The PDK used here is ASAP7 with modified .lib files: the timing, capacitance and power values were changed, while the .lef, .gds and wire RC files are unchanged. All results below are for the modified .lib, and differ from what the original PDK gives.

`src/rtl/demux_1_to_n_stream.sv`:
```
// demux_1_to_n_stream: routes one valid/ready stream to one of 2**SEL_W registered output slots.
// Ports:
//   clk, rst             - clock, synchronous active-high reset
//   in_valid/in_ready    - upstream handshake; in_data payload, in_sel destination channel
//   out_valid/out_ready  - per-channel handshake, bit k for channel k
//   out_data             - channel k payload on [k*DATA_W +: DATA_W]
//   stall_cnt            - saturating count of blocked input cycles when DEMUX_STALL_CNT_EN
//                          is defined, constant zero otherwise
module demux_1_to_n_stream #(
    parameter int DATA_W = 8,
    parameter int SEL_W  = 2
) (
    input  logic                             clk,
    input  logic                             rst,
    input  logic                             in_valid,
    output logic                             in_ready,
    input  logic [DATA_W-1:0]                in_data,
    input  logic [SEL_W-1:0]                 in_sel,
    output logic [(1<<SEL_W)-1:0]            out_valid,
    input  logic [(1<<SEL_W)-1:0]            out_ready,
    output logic [(1<<SEL_W)*DATA_W-1:0]     out_data,
    output logic [15:0]                      stall_cnt
);
    localparam int N_CH = 1 << SEL_W;
    logic [N_CH-1:0]             r_valid;
    logic [N_CH-1:0][DATA_W-1:0] r_data;
    logic                        w_in_ready;
    logic                        w_load;
    // a full slot can still accept when its consumer drains it in the same cycle
    assign w_in_ready = !rst && (!r_valid[in_sel] || out_ready[in_sel]);
    assign w_load     = in_valid && w_in_ready;
    assign in_ready   = w_in_ready;
    assign out_valid  = r_valid;
    assign out_data   = r_data;
    always_ff @(posedge clk) begin
        if (rst) begin
            r_valid <= '0;
            r_data  <= '0;
        end else begin
            for (int k = 0; k < N_CH; k++) begin
                if (w_load && in_sel == SEL_W'(k)) begin
                    r_valid[k] <= 1'b1;
                    r_data[k]  <= in_data;
                end else if (out_ready[k]) begin
                    r_valid[k] <= 1'b0;
                end
            end
        end
    end
`ifdef DEMUX_STALL_CNT_EN
    logic [15:0] r_stall_cnt;
    always_ff @(posedge clk) begin
        if (rst)
            r_stall_cnt <= '0;
        else if (in_valid && !w_in_ready && r_stall_cnt != 16'hFFFF)
            r_stall_cnt <= r_stall_cnt + 16'd1;
    end
    assign stall_cnt = r_stall_cnt;
`else
    assign stall_cnt = 16'h0000;
`endif
endmodule

```
`config.mk`:
```
export PLATFORM = asap7
export DESIGN_NAME = demux_1_to_n_stream
export DESIGN_NICKNAME = d
export VERILOG_FILES = /design/src/rtl/demux_1_to_n_stream.sv
export SDC_FILE = /design/constraint.sdc
export NUM_CORES = 1
export LEC_CHECK = 0
export ABC_CLOCK_PERIOD_IN_PS = 305
export BUFFER_PORTS_ARGS = -buffer_cell BUFx2_ASAP7_75t_R
export CAP_MARGIN = 30
export CORE_MARGIN = 3
export CORE_UTILIZATION = 55
export CORNER = TC
export DETAILED_ROUTE_END_ITERATION = 16
export PLACE_DENSITY = 0.95
export SLEW_MARGIN = 20
export SYNTH_ARGS = -nofsm -noshare
export SYNTH_HDL_FRONTEND = slang
export SYNTH_SLANG_ARGS = --single-unit
export TC_NLDM_LIB_FILES = /design/modified/asap7sc7p5t_AO_RVT_TT_nldm_211120.lib /design/modified/asap7sc7p5t_INVBUF_RVT_TT_nldm_220122.lib /design/modified/asap7sc7p5t_OA_RVT_TT_nldm_211120.lib /design/modified/asap7sc7p5t_SIMPLE_RVT_TT_nldm_211120.lib /design/modified/asap7sc7p5t_SEQ_RVT_TT_nldm_220123.lib
```
`constraint.sdc`:
```
# times in ps, capacitances in fF
create_clock -name clk -period 305 [get_ports clk]
set_clock_uncertainty 15 [all_clocks]
set_input_delay 30.5 -clock clk [delete_from_list [all_inputs] [get_ports clk]]
set_output_delay 30.5 -clock clk [all_outputs]
set_load 2 [all_outputs]
```
`asap7_excerpts/config.mk`:
```
# Excerpt of asap7/config.mk
# A value set with ?= is a default, which the design's own settings replace.
export DONT_USE_CELLS          = *x1p*_ASAP7* *xp*_ASAP7*
export DONT_USE_CELLS          += SDF* ICG*
export MIN_ROUTING_LAYER       ?= M2
export MIN_CLK_ROUTING_LAYER   ?= M4
export MAX_ROUTING_LAYER       ?= M7
```
`asap7_excerpts/tech.lef`:
```
# Excerpt of asap7/lef/asap7_tech_1x_201209.lef
LAYER M2
  TYPE ROUTING ;
  DIRECTION HORIZONTAL ;
  WIDTH 0.018 ;
  PITCH 0.045 0.036 ;
END M2
LAYER M3
  TYPE ROUTING ;
  DIRECTION VERTICAL ;
  PITCH 0.036 ;
  WIDTH 0.018 ;
END M3
LAYER M4
  TYPE ROUTING ;
  DIRECTION HORIZONTAL ;
  PITCH 0.048 ;
  WIDTH 0.024 ;
END M4
LAYER M5
  TYPE ROUTING ;
  DIRECTION VERTICAL ;
  PITCH 0.048 ;
  WIDTH 0.024 ;
END M5
LAYER M6
  TYPE ROUTING ;
  DIRECTION HORIZONTAL ;
  PITCH 0.064 ;
  WIDTH 0.032 ;
END M6
LAYER M7
  TYPE ROUTING ;
  DIRECTION VERTICAL ;
  PITCH 0.064 ;
  WIDTH 0.032 ;
  TYPE ROUTING ;
  DIRECTION VERTICAL ;
END M7
# Excerpt of asap7/lef/asap7sc7p5t_28_R_1x_220121a.lef
SITE asap7sc7p5t
  CLASS CORE ;
  SIZE 0.054 BY 0.270 ;
END asap7sc7p5t
```
`asap7_excerpts/setRC.tcl`:
```
# Excerpt of asap7/setRC.tcl
# Resistance in kohm and capacitance in fF, per um of wire. Final timing uses extracted values instead.
set_layer_rc -layer M2 -resistance 4.62311E-02 -capacitance 1.84542E-01
set_layer_rc -layer M3 -resistance 3.63251E-02 -capacitance 1.53955E-01
set_layer_rc -layer M4 -resistance 2.03083E-02 -capacitance 1.89434E-01
set_layer_rc -layer M5 -resistance 1.93005E-02 -capacitance 1.71593E-01
set_layer_rc -layer M6 -resistance 1.18619E-02 -capacitance 1.76146E-01
set_layer_rc -layer M7 -resistance 1.25311E-02 -capacitance 1.47030E-01
set_wire_rc -signal -resistance 3.23151E-02 -capacitance 1.73323E-01
set_wire_rc -clock -resistance 5.13971E-02 -capacitance 1.44549E-01
```
`asap7_excerpts/modified/cells.lib`:
```
/* Modified .lib (not the original ASAP7 values) */
/* Excerpt of the modified library that the flow read. It holds, for a selection of cell families,
   the type with the most total area after synthesis of run 1. It also covers part of the worst
   setup path after layout of run 1. Some of that path's arcs have their delay table, with only the
   index points near the path's slews and loads. Where several tables fit an arc's edges, the
   slowest sets its delay; tables that set no delay on this path are left out. The other tables are
   samples, cut to their first index points. All files have the units and conditions of the first.
   Everything else is left out. */
/* /design/modified/asap7sc7p5t_AO_RVT_TT_nldm_211120.lib (modified) */
library (asap7sc7p5t_AO_RVT_TT_nldm_211120) {
  delay_model : table_lookup;
  capacitive_load_unit (1,ff);
  leakage_power_unit : "1pW";
  time_unit : "1ps";
  voltage_unit : "1V";
  input_threshold_pct_fall : 50;
  input_threshold_pct_rise : 50;
  nom_voltage : 0.7;
  output_threshold_pct_fall : 50;
  output_threshold_pct_rise : 50;
  slew_lower_threshold_pct_fall : 10;
  slew_lower_threshold_pct_rise : 10;
  slew_upper_threshold_pct_fall : 90;
  slew_upper_threshold_pct_rise : 90;
  lu_table_template (delay_template_7x7_x1) {
    variable_1 : input_net_transition;
    variable_2 : total_output_net_capacitance;
  }
  cell (AO21x2_ASAP7_75t_R) {
    area : 0.10206;
    leakage_power () {
      value : 86.517;
    }
    pin (Y) {
      direction : output;
      function : "(A1 * A2) + (B)";
      max_capacitance : 92.16;
      timing () {
        related_pin : "A1";
        timing_sense : positive_unate;
        timing_type : combinational;
        cell_rise (delay_template_7x7_x1) {
          index_1 ("5, 10");
          index_2 ("1.44, 2.88, 5.76");
          values ( \
            "16.8359, 19.8735, 25.1474", \
            "17.787, 20.8193, 26.0938" \
          );
        }
      }
    }
    pin (A1) {
      direction : input;
      capacitance : 0.68986;
      rise_capacitance : 0.68986;
      fall_capacitance : 0.68047;
    }
    pin (A2) {
      direction : input;
      capacitance : 0.709032;
      rise_capacitance : 0.709032;
      fall_capacitance : 0.708534;
    }
    pin (B) {
      direction : input;
      capacitance : 0.709833;
      rise_capacitance : 0.700855;
      fall_capacitance : 0.709833;
    }
  }
}
/* /design/modified/asap7sc7p5t_INVBUF_RVT_TT_nldm_220122.lib (modified) */
library (asap7sc7p5t_INVBUF_RVT_TT_nldm_211120) {
  lu_table_template (delay_template_7x7_x1) {
    variable_1 : input_net_transition;
    variable_2 : total_output_net_capacitance;
  }
  cell (BUFx2_ASAP7_75t_R) {
    area : 0.0729;
    leakage_power () {
      value : 47.7491;
    }
    pin (Y) {
      direction : output;
      function : "A";
      max_capacitance : 92.16;
      timing () {
        related_pin : "A";
        timing_sense : positive_unate;
        timing_type : combinational;
        cell_fall (delay_template_7x7_x1) {
          index_1 ("5, 10");
          index_2 ("1.44, 2.88");
          values ( \
            "10.8967, 12.6954", \
            "11.891, 13.7026" \
          );
        }
      }
    }
    pin (A) {
      direction : input;
      capacitance : 0.737305;
      rise_capacitance : 0.737305;
      fall_capacitance : 0.737237;
    }
  }
  cell (INVx1_ASAP7_75t_R) {
    area : 0.04374;
    leakage_power () {
      value : 20.9751;
    }
    pin (Y) {
      direction : output;
      function : "!A";
      max_capacitance : 46.08;
      timing () {
        related_pin : "A";
        timing_sense : negative_unate;
        timing_type : combinational;
        cell_rise (delay_template_7x7_x1) {
          index_1 ("5, 10, 20");
          index_2 ("0.72, 1.44");
          values ( \
            "5.11129, 7.28253", \
            "6.43753, 8.59577", \
            "8.57897, 11.2988" \
          );
        }
      }
    }
    pin (A) {
      direction : input;
      capacitance : 0.812106;
      rise_capacitance : 0.812106;
      fall_capacitance : 0.811738;
    }
  }
}
/* /design/modified/asap7sc7p5t_OA_RVT_TT_nldm_211120.lib (modified) */
library (asap7sc7p5t_OA_RVT_TT_nldm_211120) {
  lu_table_template (delay_template_7x7_x1) {
    variable_1 : input_net_transition;
    variable_2 : total_output_net_capacitance;
  }
  power_lut_template (power_template_7x7_x1) {
    variable_1 : input_transition_time;
    variable_2 : total_output_net_capacitance;
  }
  cell (OA211x2_ASAP7_75t_R) {
    area : 0.11664;
    pin (Y) {
      direction : output;
      function : "(A1 * B * C) + (A2 * B * C)";
      max_capacitance : 92.16;
      timing () {
        related_pin : "B";
        timing_sense : positive_unate;
        timing_type : combinational;
        when : "(A1 * !A2 * C)";
        cell_fall (delay_template_7x7_x1) {
          index_1 ("5, 10, 20, 40");
          index_2 ("5.76, 11.52, 23.04");
          values ( \
            "41.2902, 51.263, 69.154", \
            "42.8487, 52.8263, 70.7178", \
            "45.9309, 55.9064, 73.8045", \
            "52.8384, 62.86, 80.8409" \
          );
        }
      }
    }
    pin (A1) {
      direction : input;
      capacitance : 0.512497;
      rise_capacitance : 0.507279;
      fall_capacitance : 0.512497;
    }
    pin (A2) {
      direction : input;
      capacitance : 0.542753;
      rise_capacitance : 0.542484;
      fall_capacitance : 0.542753;
    }
    pin (B) {
      direction : input;
      capacitance : 0.413503;
      rise_capacitance : 0.413503;
      fall_capacitance : 0.406926;
    }
    pin (C) {
      direction : input;
      capacitance : 0.424677;
      rise_capacitance : 0.424677;
      fall_capacitance : 0.415649;
    }
  }
  cell (OA21x2_ASAP7_75t_R) {
    area : 0.10206;
    pin (Y) {
      direction : output;
      function : "(A1 * B) + (A2 * B)";
      max_capacitance : 92.16;
      timing () {
        related_pin : "A2";
        timing_sense : positive_unate;
        timing_type : combinational;
        cell_fall (delay_template_7x7_x1) {
          index_1 ("40, 80");
          index_2 ("1.44, 2.88");
          values ( \
            "31.1966, 34.3663", \
            "39.0655, 42.4303" \
          );
        }
      }
    }
    pin (A1) {
      direction : input;
      capacitance : 0.582418;
      rise_capacitance : 0.574502;
      fall_capacitance : 0.582418;
    }
    pin (A2) {
      direction : input;
      capacitance : 0.614136;
      rise_capacitance : 0.61312;
      fall_capacitance : 0.614136;
    }
    pin (B) {
      direction : input;
      capacitance : 0.601287;
      rise_capacitance : 0.601287;
      fall_capacitance : 0.593367;
    }
  }
  cell (OAI21x1_ASAP7_75t_R) {
    area : 0.11664;
    leakage_power () {
      value : 54.6332;
    }
    pin (Y) {
      direction : output;
      function : "(!A1 * !A2) + (!B)";
      max_capacitance : 46.08;
      internal_power () {
        related_pin : "B";
        when : "(!A1 * A2)";
        rise_power (power_template_7x7_x1) {
          index_1 ("5, 10");
          index_2 ("0.72, 1.44, 2.88");
          values ( \
            "0.295814, 0.298991, 0.304096", \
            "0.287197, 0.292952, 0.295043" \
          );
        }
      }
    }
    pin (A1) {
      direction : input;
      capacitance : 1.16802;
      rise_capacitance : 1.16802;
      fall_capacitance : 1.1519;
    }
    pin (A2) {
      direction : input;
      capacitance : 1.00012;
      rise_capacitance : 1.00012;
      fall_capacitance : 1.00004;
    }
    pin (B) {
      direction : input;
      capacitance : 1.31322;
      rise_capacitance : 1.31098;
      fall_capacitance : 1.31322;
    }
  }
}
/* /design/modified/asap7sc7p5t_SIMPLE_RVT_TT_nldm_211120.lib (modified) */
library (asap7sc7p5t_SIMPLE_RVT_TT_nldm_211120) {
  lu_table_template (delay_template_7x7_x1) {
    variable_1 : input_net_transition;
    variable_2 : total_output_net_capacitance;
  }
  power_lut_template (power_template_7x7_x1) {
    variable_1 : input_transition_time;
    variable_2 : total_output_net_capacitance;
  }
  cell (AND4x1_ASAP7_75t_R) {
    area : 0.10206;
    leakage_power () {
      value : 69.0958;
    }
    pin (Y) {
      direction : output;
      function : "(A * B * C * D)";
      max_capacitance : 46.08;
      timing () {
        related_pin : "A";
        timing_sense : positive_unate;
        timing_type : combinational;
        cell_rise (delay_template_7x7_x1) {
          index_1 ("5, 10, 20");
          index_2 ("0.72, 1.44, 2.88");
          values ( \
            "21.3971, 24.7486, 30.42", \
            "22.3142, 25.6943, 31.3239", \
            "24.4373, 27.7852, 33.4373" \
          );
        }
      }
      internal_power () {
        related_pin : "D";
        rise_power (power_template_7x7_x1) {
          index_1 ("5, 10");
          index_2 ("0.72, 1.44, 2.88");
          values ( \
            "0.096592, 0.100012, 0.10448", \
            "0.0935402, 0.0968648, 0.101259" \
          );
        }
      }
    }
    pin (A) {
      direction : input;
      capacitance : 0.808683;
      rise_capacitance : 0.80711;
      fall_capacitance : 0.808683;
    }
    pin (B) {
      direction : input;
      capacitance : 0.751429;
      rise_capacitance : 0.751429;
      fall_capacitance : 0.73599;
    }
    pin (C) {
      direction : input;
      capacitance : 0.747053;
      rise_capacitance : 0.747053;
      fall_capacitance : 0.729082;
    }
    pin (D) {
      direction : input;
      capacitance : 0.772179;
      rise_capacitance : 0.772179;
      fall_capacitance : 0.754531;
    }
  }
  cell (NAND2x1_ASAP7_75t_R) {
    area : 0.08748;
    leakage_power () {
      value : 35.5818;
    }
    pin (Y) {
      direction : output;
      function : "(!A) + (!B)";
      max_capacitance : 46.08;
      timing () {
        related_pin : "A";
        timing_sense : negative_unate;
        timing_type : combinational;
        cell_rise (delay_template_7x7_x1) {
          index_1 ("5, 10, 20");
          index_2 ("0.72, 1.44, 2.88");
          values ( \
            "9.33939, 12.0072, 17.2105", \
            "10.8833, 13.6386, 18.8246", \
            "14.1756, 16.879, 22.1293" \
          );
        }
      }
    }
    pin (A) {
      direction : input;
      capacitance : 1.14861;
      rise_capacitance : 1.14861;
      fall_capacitance : 1.10661;
    }
    pin (B) {
      direction : input;
      capacitance : 1.14878;
      rise_capacitance : 1.14706;
      fall_capacitance : 1.14878;
    }
  }
  cell (NOR2x1_ASAP7_75t_R) {
    area : 0.08748;
    leakage_power () {
      value : 53.3408;
    }
    pin (Y) {
      direction : output;
      function : "(!A * !B)";
      max_capacitance : 46.08;
      timing () {
        related_pin : "A";
        timing_sense : negative_unate;
        timing_type : combinational;
        cell_rise (delay_template_7x7_x1) {
          index_1 ("5, 10, 20");
          index_2 ("0.72, 1.44, 2.88");
          values ( \
            "6.83716, 8.90402, 12.9758", \
            "7.94484, 10.028, 14.1209", \
            "9.70351, 12.0216, 16.1364" \
          );
        }
      }
    }
    pin (A) {
      direction : input;
      capacitance : 1.43194;
      rise_capacitance : 1.37815;
      fall_capacitance : 1.43194;
    }
    pin (B) {
      direction : input;
      capacitance : 1.45457;
      rise_capacitance : 1.45457;
      fall_capacitance : 1.45104;
    }
  }
  cell (OR3x1_ASAP7_75t_R) {
    area : 0.08748;
    leakage_power () {
      value : 62.2355;
    }
    pin (Y) {
      direction : output;
      function : "(A) + (B) + (C)";
      max_capacitance : 46.08;
      timing () {
        related_pin : "A";
        timing_sense : positive_unate;
        timing_type : combinational;
        cell_fall (delay_template_7x7_x1) {
          index_1 ("20, 40");
          index_2 ("0.72, 1.44, 2.88");
          values ( \
            "28.7662, 32.2456, 37.982", \
            "34.0743, 37.6323, 43.4307" \
          );
        }
      }
    }
    pin (A) {
      direction : input;
      capacitance : 0.591509;
      rise_capacitance : 0.591509;
      fall_capacitance : 0.589412;
    }
    pin (B) {
      direction : input;
      capacitance : 0.553062;
      rise_capacitance : 0.541743;
      fall_capacitance : 0.553062;
    }
    pin (C) {
      direction : input;
      capacitance : 0.553348;
      rise_capacitance : 0.540973;
      fall_capacitance : 0.553348;
    }
  }
  cell (TIELOx1_ASAP7_75t_R) {
    area : 0.04374;
    leakage_power () {
      value : 1.17547;
    }
    pin (L) {
      direction : output;
      function : "0";
    }
  }
}
/* /design/modified/asap7sc7p5t_SEQ_RVT_TT_nldm_220123.lib (modified) */
library (asap7sc7p5t_SEQ_RVT_TT_nldm_220123) {
  lu_table_template (delay_template_7x7) {
    variable_1 : input_net_transition;
    variable_2 : total_output_net_capacitance;
  }
  power_lut_template (passive_power_template_7x1) {
    variable_1 : input_transition_time;
  }
  cell (DFFHQNx1_ASAP7_75t_R) {
    area : 0.2916;
    leakage_power () {
      value : 151.626;
    }
    pin (QN) {
      direction : output;
      function : "IQN";
      max_capacitance : 46.08;
      timing () {
        related_pin : "CLK";
        timing_sense : non_unate;
        timing_type : rising_edge;
        cell_fall (delay_template_7x7) {
          index_1 ("20, 40");
          index_2 ("0.72, 1.44, 2.88");
          values ( \
            "37.805, 41.7296, 47.9657", \
            "42.0332, 45.9517, 52.1866" \
          );
        }
      }
    }
    pin (CLK) {
      direction : input;
      capacitance : 0.659883;
      rise_capacitance : 0.659509;
      fall_capacitance : 0.659883;
      internal_power () {
        when : "(!D * !QN)";
        fall_power (passive_power_template_7x1) {
          index_1 ("5, 10, 20");
          values ( \
            "0.59679, 0.593221, 0.587086" \
          );
        }
      }
    }
    pin (D) {
      direction : input;
      capacitance : 0.776763;
      rise_capacitance : 0.776763;
      fall_capacitance : 0.772431;
    }
    ff (IQN,IQNN) {
      clocked_on : "CLK";
      next_state : "!D";
    }
  }
}
```
# results with the modified .lib
### Cells and area after synthesis of run 1, for the excerpt's cell types

Cells by type:

| library cell | number | total area (um2) |
|---|---|---|
| DFFHQNx1 | 36 | 10.498 |
| OAI21x1 | 16 | 1.866 |
| AND4x1 | 18 | 1.837 |
| INVx1 | 39 | 1.706 |
| AO21x2 | 16 | 1.633 |
| BUFx2 | 22 | 1.604 |
| OR3x1 | 18 | 1.575 |
| NOR2x1 | 17 | 1.487 |
| NAND2x1 | 8 | 0.700 |
| OA211x2 | 2 | 0.233 |
| OA21x2 | 1 | 0.102 |
| TIELOx1 | 1 | 0.044 |
| types not in the excerpt (7) | 20 | 2.216 |
| total | 214 | 25.500 |

### Slew, load and delay along the final worst setup path of run 1

Extracted parasitics: loads include the wires, and delays are computed at the effective capacitance, not at the whole load.

| start of the path | value |
|---|---|
| path type | register to output |
| launch clock arrival | 33.2 ps |

Arcs:

| library cell | arc | edges | input wire delay (ps) | slew at the input (ps) | fanout | load capacitance (fF) | cell delay (ps) |
|---|---|---|---|---|---|---|---|
| DFFHQNx1 | CLK to QN | rise to fall | 0.0 | 24.7 | 3 | 2.25 | 46.2 |
| OR3x1 | A to Y | fall to fall | 0.1 | 23.5 | 1 | 0.49 | 28.6 |
| OA211x2 | B to Y | fall to fall | 0.0 | 10.0 | 11 | 11.94 | 52.9 |
| OA21x2 | A2 to Y | fall to fall | 1.0 | 47.4 | 1 | 0.75 | 31.1 |
| BUFx2 | A to Y | fall to fall | 0.0 | 9.0 | 1 | 2.67 | 12.9 |

| end of the path | value |
|---|---|
| arrival | 206.8 ps |
| data required time | 259.5 ps |
| setup slack | 52.7 ps |

# results with the modified .lib
==> results.cfg, run 1 <==
[flow_run]
drv.max_cap_violation_count = 0

[die]
design.portCount = 70
initial_core_utilization_pct = 58.3
rows = 24
area_of_the_die_sq_um = 164
core_region_sq_um = 43.7
die_y_um = 12.8
horizontal_die_dimension_um = 12.8

[final_layout]
mostFrequentLayoutCell = BUFx2
final_net_count = 281
most-common-layout-cells = BUFx2, INVx1, DFFHQNx1
area_delta_synth_final_pct = 17.9
layoutNonFillerInstCount = 313
num_antenna_cells = 0
post_route_cells_drive_above_1_share_pct = 34.3
final_cell_area_sq_um = 30.1

[global_routing]
grt.overflow.total = 0
grt.total_usage_pct = 4.42
grt_start_max_net_pins = 37
grt_first_pass_wirelength_um = 912
grt_pass1_vias = 1775

[critical_path]
path_buf_inv = 1
crit_family = compound AO/OA/AOI/OAI gates
critical-path-slowest-cell = OA211x2
regToRegEndpoint = out_data[13]$_SDFFE_PP0P_
r2r_setup_slack_ps = 92
ordered_cell_list_for_the_critical_path = OR3x1 > OA211x2 > OA21x2 > BUFx2
cp_data_arrival_time_ps = 207
r2r-start = out_valid[0]$_SDFFE_PP0P_
worst-r2r-cell-count = 4
criticalPathCategory = flip-flop to output port
cp_data_required_time_ps = 260
worstSetupEndpointType = output port
critPathMaxStageDelay_ps = 53
worst_setup_path_start_kind = flip-flop
critical_path.max_fanout = 11

[timing]
slew_viol_final = 0
fmax_ghz = 3.96
rsz0062_at_grt = false
totalNegativeSetupSlack_ps = 0
hold-worst-slack_ps = 3.32
worst_slack_ps = 52.7
max-slew-margin-rel_pct = 71.2
final_hold_viol_count = 0
tightest_slew_ps = 92.2
fin_crit_sh_pct = 82.7
finalSetupViolCount = 0
post-route-min-period_ps = 252

[power]
total_leakage_power_uw = 0.0145
power.density_nw_per_um2 = 8960
irDropWorstVdd_v = 0.00222

[logic_synthesis]
top_post_synthesis_cells_by_area = DFFHQNx1, OAI21x1, AND4x1, INVx1, AO21x2
synth_top_area_cell = DFFHQNx1
ys_seq_area_share_pct = 41.2
yosys_warnings = 1
syn_area_sq_um = 25.5
ys_types = 19
postSynthRegisterBits = 36
post_synthesis_mean_instance_area_sq_um = 0.119
synth_top_area_share_pct = 41.2
synthesized_instance_count = 214

[clock_network]
clock_sink_count = 36
cts_inserted_buffers = 5
cts_setup_buffers = 0
clock_path_buffers = 2
cts_hold_repair.buffers = 0
cts-htree-levels = 2
worst_skew_pair.late_latency_ps = 33
clk_tree_root_cell = BUFx2
tritoncts_clock_tree = done
cts_resized = 0
clock_pin_slew_reported_for_the_worst_setup_and_hold_paths_after_clock_tree_synthesis_ps = 25

[placement]
dp_worst_setup_slack_ps = 84.8
placed_cells_incl_taps = 305
postPlaceCellArea_sq_um = 29.4
routabilityCongestion = 0.476
place.detailed.hpwl_um = 507
placement.io_buffers = 53

[detailed_routing]
post_drt_wl_per_cell_um = 1.94
finalWirelength_um = 606
drc_errors = 0
iter_0_drt_violations = 22
detail-route-antenna-nets = 0
drtPass1Iterations = 2
route.vias.total = 1829
route.detailed.vias_per_inst = 5.84

[min_path]
hold_path_startpoint = out_ready[2]
min_path_type = input pin to flip-flop
min_to = out_valid[2]$_SDFFE_PP0P_
holdPathStages = 3

[outcome]
outcome = complete, no violations
## layer usage
layer | global-route usage [%] | wire length (um)
M7 | 0 | 0
M3 | 8.36 | 266
M6 | 0 | 0
M4 | 4.01 | 104
M2 | 7.14 | 177
M5 | 2.33 | 59
## metrics by stage
stage	total power, uW	utilization (%)
finish	269	68.7
global route	276	68.7
CTS	270	68.7
detailed placement	194	67.3
global placement	194	67.3
floorplan	188	-
## final cells by class
cell class | count | area [sq um]
inverters | 39 | 1.71
well taps | 48 | 1.40
fillers | 237 | 13.7
flip-flops and latches | 36 | 10.5
clock buffers | 8 | 0.627
multi-input cells | 111 | 11.1
repair buffers | 55 | 4.04
tie cells | 16 | 0.700
## logic make-up after synthesis
| kind of cell | synth area share, % |
|---|---|
| AO/OA/AOI/OAI | 16.9 |
| buffers and inverters | 15.2 |
| AND/OR/NAND/NOR | 26.6 |
| other | 0.172 |
| flip-flops | 41.2 |
## where the power goes
| part | switching (uW) | internal, uW |
|---|---|---|
| combinational | 26.3 | 10.2 |
| sequential | 2.43 | 149 |
| clock | 56.9 | 24.4 |
## worst max path at each step
stage | from | end | cells past startpoint
global route | out_valid[2]$_SDFFE_PP0P_ | in_ready | 4
finish | out_valid[2]$_SDFFE_PP0P_ | in_ready | 4
CTS | out_valid[0]$_SDFFE_PP0P_ | in_ready | 4
detailed placement | rst | out_data[31]$_SDFFE_PP0P_ | 5
floorplan | out_valid[0]$_SDFFE_PP0P_ | in_ready | 4
global placement | rst | out_data[30]$_SDFFE_PP0P_ | 5
## worst min-delay path, stage by stage
cell and delay (ps):
BUFx2 8, OR2x2 17, AOI21x1 8
## synth_stat cells
library cell	instances
AND3x1	2
AO21x2	16
OAI21x1	16
AND2x2	1
BUFx3	3
OA211x2	2
DFFHQNx1	36
NAND2x1	8
OR2x2	4
AND4x1	18
NOR2x1	17
OR3x1	18
OA21x2	1
BUFx6f	2
INVx1	39
AOI21x1	4
NAND2x2	4
BUFx2	22
TIELOx1	1
## state kept, by name, summed over array words and instances, names as in the netlist
signal	flops
out_data	32
out_valid	4
No activity file was read; power rests on OpenSTA's default activity.
==> run 2, diff against run 1 <==
- ABC_AREA: default -> 1
- ABC_CLOCK_PERIOD_IN_PS: 305 -> 250
- CORE_UTILIZATION: 55 -> 52
- PLACE_DENSITY: 0.95 -> 0.9
- clock period: 305 -> 250 ps (I/O delays scaled with it)
# results with the modified .lib
==> results.cfg, run 2 <==
[critical_path]
critPathMaxStageDelay_ps = 53
critical-path-slowest-cell = DFFHQNx1
critical_path.max_fanout = 5
crit_start = out_valid[0]$_SDFFE_PP0P_
r2r_setup_slack_ps = 27
crit_path_to = in_ready
criticalPathCategory = flip-flop to output port
worst_setup_path_start_kind = flip-flop
cp_data_required_time_ps = 210
cp_data_arrival_time_ps = 189
worstSetupEndpointType = output port
ordered_cell_list_for_the_critical_path = NOR2x1 > INVx1 > AOI21x1 > NOR2x1 > OAI21x1 > BUFx3 > INVx1 > BUFx2
r2r-start = out_valid[0]$_SDFFE_PP0P_
regToRegEndpoint = out_data[29]$_SDFFE_PP0P_
worst-r2r-cell-count = 9

[die]
initial_core_utilization_pct = 54.2
core_region_sq_um = 50.8
die_y_um = 13.3
horizontal_die_dimension_um = 13.3
area_of_the_die_sq_um = 176
rows = 26
design.portCount = 70

[clock_network]
worst_skew_pair.late_latency_ps = 35
clock_pin_slew_reported_for_the_worst_setup_and_hold_paths_after_clock_tree_synthesis_ps = 27
cts_resized = 0
cts-htree-levels = 2
tritoncts_clock_tree = done
clock_path_buffers = 2
clock_sink_count = 36
cts_inserted_buffers = 5
clk_tree_root_cell = BUFx2

[flow_run]
drv.max_cap_violation_count = 0

[logic_synthesis]
synth_common_cells = INVx1, NOR2x1, DFFHQNx1
synth_top_area_share_pct = 38.1
synth_top_area_cell = DFFHQNx1
ys_types = 15
synthArstFlopShare_pct = 0
area_fraction_in_and_or_nand_and_nor_cells_after_synthesis_pct = 28.7
dominantRegCellSynth = DFFHQNx1
syn_area_sq_um = 27.5
main_combinational_cell_family_by_area_after_synthesis = simple AND/OR/NAND/NOR gates
yosys_warnings = 1
synthMostInstantiatedCell = INVx1
postSynthRegisterBits = 36
synth_compound_gate_area_share_pct = 17.2
synthesized_instance_count = 246
top_post_synthesis_cells_by_area = DFFHQNx1, OAI21x1, NOR2x1, AND3x1, INVx1
ys_seq_area_share_pct = 38.1
post_synthesis_mean_instance_area_sq_um = 0.112
post_synth_xor_area_fraction_pct = 0
yosys.area_share.adder_pct = 0

[timing]
hold-worst-slack_ps = 5.82
finalSetupViolCount = 0
fmax_ghz = 4.36
slew_viol_final = 0
rsz0062_at_grt = false
final_hold_viol_count = 0
max-slew-margin-rel_pct = 65.6
fin_crit_sh_pct = 91.7
post-route-min-period_ps = 229
totalNegativeSetupSlack_ps = 0
tightest_slew_ps = 110

[detailed_routing]
drc_errors = 0
route.vias.total = 2054
iter_0_drt_violations = 91
wl_m2_um = 210
route.detailed.vias_per_inst = 5.74
post_drt_wl_per_cell_um = 1.84
wl_m3_um = 279
finalWirelength_um = 660
drtPass1Iterations = 4
m4RoutedLength_um = 126
detail-route-antenna-nets = 0

[final_layout]
num_antenna_cells = 0
most-common-layout-cells = BUFx2, INVx1, NOR2x1
mostFrequentLayoutCell = BUFx2
area_delta_synth_final_pct = 21.6
post_route_cells_drive_above_1_share_pct = 25.8
final_net_count = 322
final_cell_area_sq_um = 33.5
multiInputGateArea_sq_um = 12.6
sequential_cell_area_sq_um = 10.5
fill_cells = 290
largest_register_ffs = 32

[min_path]
min_path_type = input pin to flip-flop

[global_routing]
grt.overflow.total = 0
grt_pass1_vias = 1873
grt.total_usage_pct = 4.52
grt_first_pass_wirelength_um = 989
grt_start_max_net_pins = 37

[placement]
postPlaceCellArea_sq_um = 32.1
placement.io_buffers = 53
place.detailed.hpwl_um = 544
routabilityCongestion = 0.493

[outcome]
outcome = complete, no violations

[power]
power.density_nw_per_um2 = 11800
irDropWorstVdd_v = 0.00366
total_leakage_power_uw = 0.0154
power.total_uw = 396
==> run 2: kinds of logic (layout without fill, tap and decap cells) <==
kind of cell           after synthesis  count (layout)
AO/OA/AOI/OAI                       41              41
buffers and inverters               81             126
flip-flops                          36              36
other                                1              16
AND/OR/NAND/NOR                     87              87
==> run 2: metal layers <==
layer | share of wire, % | track usage (%) | vias up
M2 | 32 | 7.93 | 1037
M1 | - | - | 834
M7 | 0 | 0 | -
M6 | 0 | 0 | 0
M4 | 19 | 4.43 | 38
M5 | 6.7 | 1.96 | 0
M3 | 42 | 8.07 | 145
==> run 2: worst max-delay path: cells and delay by family, from the launching register on <==
kind	cells	cell delay, ps
and+or+nand+nor	2	23
DFF	1	53
AOI/OAI and AO/OA	2	29
buffers and inverters	4	48
==> run 2: worst min path at each step <==
| stage | end | from | cells after the start | slack (ps) |
|---|---|---|---|---|
| detailed placement | out_valid[3]$_SDFFE_PP0P_ | out_ready[3] | 3 | 38 |
| global route | out_valid[3]$_SDFFE_PP0P_ | out_ready[3] | 4 | 5 |
| CTS | out_valid[3]$_SDFFE_PP0P_ | out_ready[3] | 4 | 6 |
| floorplan | out_valid[0]$_SDFFE_PP0P_ | out_ready[0] | 2 | 26 |
| global placement | out_valid[2]$_SDFFE_PP0P_ | out_ready[2] | 3 | 37 |
| finish | out_valid[3]$_SDFFE_PP0P_ | out_ready[3] | 4 | 6 |
==> run 2: metrics by stage <==
step	setup WS, ps	util (%)	cells
2_1_floorplan	12.1	-	261
4_1_cts	20.7	65.9	358
3_5_place_dp	21.0	63.2	346
5_1_grt	11.4	65.9	358
3_3_place_gp	23.2	63.2	346
6_report	20.7	65.9	358
==> run 2: layout make-up <==
| cell class | instances | area share (%) |
|---|---|---|
| Clock buffer | 7 | 3.01 |
| Clock inverter | 1 | 0.218 |
| Inverter | 57 | 7.58 |
| Multi-Input combinational cell | 128 | 37.7 |
| Sequential cell | 36 | 31.4 |
| Tap cell | 52 | 4.53 |
| Tie cell | 16 | 2.09 |
| Timing Repair Buffer | 61 | 13.5 |
==> run 2: where the power goes <==
| group | internal [uW] | switching [uW] |
|---|---|---|
| clock | 65.3 | 79.3 |
| combinational | 16.9 | 47.5 |
| sequential | 185 | 2.44 |
==> run 2: what timing repair did <==
action | CTS | global route
hold buffers | 4 | 0
endpoints found under the hold margin | 4 | 0
setup buffers | 0 | 0
setup endpoints to repair | 0 | 0
==> run 3, diff against run 2 <==
- ABC_AREA: 1 -> default
- CORE_UTILIZATION: 52 -> 51
- PLACE_DENSITY: 0.9 -> 0.89
# results with the modified .lib
==> results.cfg, run 3 (synthesis gave the netlist of run 1 again) <==
[outcome]
outcome = complete, no violations

[placement]
place.detailed.hpwl_um = 512
postPlaceCellArea_sq_um = 29.5
dp_worst_setup_slack_ps = 30.7
placement.io_buffers = 53
routabilityCongestion = 0.492
placed_cells_incl_taps = 307

[critical_path]
criticalPathCategory = flip-flop to output port
worstSetupEndpointType = output port
regToRegEndpoint = out_data[10]$_SDFFE_PP0P_
crit_start = out_valid[2]$_SDFFE_PP0P_
worst_setup_path_start_kind = flip-flop
critical_path.max_fanout = 6
cp_data_arrival_time_ps = 191
worst-r2r-cell-count = 5
r2r-start = out_valid[0]$_SDFFE_PP0P_
crit_path_to = in_ready
cp_data_required_time_ps = 210
r2r_setup_slack_ps = 42

[die]
design.portCount = 70
die_y_um = 13.1
rows = 25
core_region_sq_um = 47.4
area_of_the_die_sq_um = 171
horizontal_die_dimension_um = 13.1
initial_core_utilization_pct = 53.8

[timing]
totalNegativeSetupSlack_ps = 0
rsz0062_at_grt = false
post-route-min-period_ps = 231
final_hold_viol_count = 0
fmax_ghz = 4.33
max-slew-margin-rel_pct = 64.8
finalSetupViolCount = 0
fin_crit_sh_pct = 92.4
hold-worst-slack_ps = 1.72
slew_viol_final = 0
tightest_slew_ps = 113
worst_slack_ps = 19.1

[clock_network]
cts_inserted_buffers = 5
cts_resized = 0
tritoncts_clock_tree = done
clock_sink_count = 36
clock_pin_slew_reported_for_the_worst_setup_and_hold_paths_after_clock_tree_synthesis_ps = 24
clock_path_buffers = 2
cts-htree-levels = 2
worst_skew_pair.late_latency_ps = 33
clk_tree_root_cell = BUFx2

[detailed_routing]
finalWirelength_um = 621
detail-route-antenna-nets = 0
wl_m3_um = 260
drc_errors = 0
dr_top_layer = M5
drtPass1Iterations = 4
wl_m2_um = 177
post_drt_wl_per_cell_um = 1.93
route.vias.total = 1890
iter_0_drt_violations = 48
route.detailed.vias_per_inst = 5.87
m4RoutedLength_um = 124

[final_layout]
mostFrequentLayoutCell = BUFx2
num_antenna_cells = 0
post_route_cells_drive_above_1_share_pct = 36.0
area_delta_synth_final_pct = 20.8
final_cell_area_sq_um = 30.8
largest_register_ffs = 32
final_net_count = 289
layoutNonFillerInstCount = 322
most-common-layout-cells = BUFx2, INVx1, DFFHQNx1

[power]
irDropWorstVdd_v = 0.00254
total_leakage_power_uw = 0.0148
power.density_nw_per_um2 = 10900

[global_routing]
grt_start_max_net_pins = 37
grt.total_usage_pct = 4.40
grt.overflow.total = 0
grt_pass1_vias = 1794
grt_first_pass_wirelength_um = 927

[min_path]
min_path_type = input pin to flip-flop

[flow_run]
drv.max_cap_violation_count = 0
[run 3: cell count changes in the layout (fill, tap and decap cells not counted), moves of 15 or more]
cell     delta
AND4x1     +18
INVx1      -15
AND3x1     -30
AO21x2     +16
NOR2x1     -28
OR3x1      +18
OAI21x1    -19
[run 3: worst min path at each step]
stage,start,cells after the start,end
final,in_data[6],3,out_data[6]$_SDFFE_PP0P_
after floorplan,in_data[2],2,out_data[2]$_SDFFE_PP0P_
after global routing,in_data[1],3,out_data[25]$_SDFFE_PP0P_
after detailed placement,out_ready[2],3,out_valid[2]$_SDFFE_PP0P_
after global placement,out_ready[2],3,out_valid[2]$_SDFFE_PP0P_
after CTS,in_data[6],3,out_data[6]$_SDFFE_PP0P_
[run 3: critical path: stages, from the launching register on]
cell,delay (ps)
DFFHQNx1,45
OR3x1,29
OA211x2,44
OA21x2,27
BUFx2,13
[run 3: layout make-up]
cell class | instances | area [sq um]
Multi-Input combinational cell | 111 | 11.1
Sequential cell | 36 | 10.5
Tie cell | 16 | 0.700
Tap cell | 50 | 1.46
Clock buffer | 7 | 0.642
Inverter | 39 | 1.71
Timing Repair Buffer | 63 | 4.69
Fill cell | 277 | 16.6
[run 3: what timing repair did]
action                                 CTS  global route
endpoints found under the hold margin    3             0
setup endpoints to repair                0             1
hold buffers                             3             0
setup buffers                            0             5
[run 3: stage by stage]
stage	utilization, %	power (uW)
finish	65.0	335
global route	65.0	344
CTS	64.1	334
detailed placement	62.2	237
global placement	62.2	237
floorplan	-	229
[run 3: metal layers]
layer / vias to the layer above / GRT usage, %
M7: - / 0
M6: 0 / 0
M5: 0 / 2.36
M4: 51 / 4.43
M3: 153 / 7.83
M2: 916 / 7.29
M1: 770 / -
[run 3: power breakdown]
part / total [uW] / leakage (uW) / internal (uW) / switching (uW)
combinational: 47.1 / 0.00932 / 14.3 / 32.8
clock: 102 / 0.000251 / 34.4 / 67.9
sequential: 185 / 0.00523 / 182 / 3.01
total: 335 / 0.0148 / 231 / 104
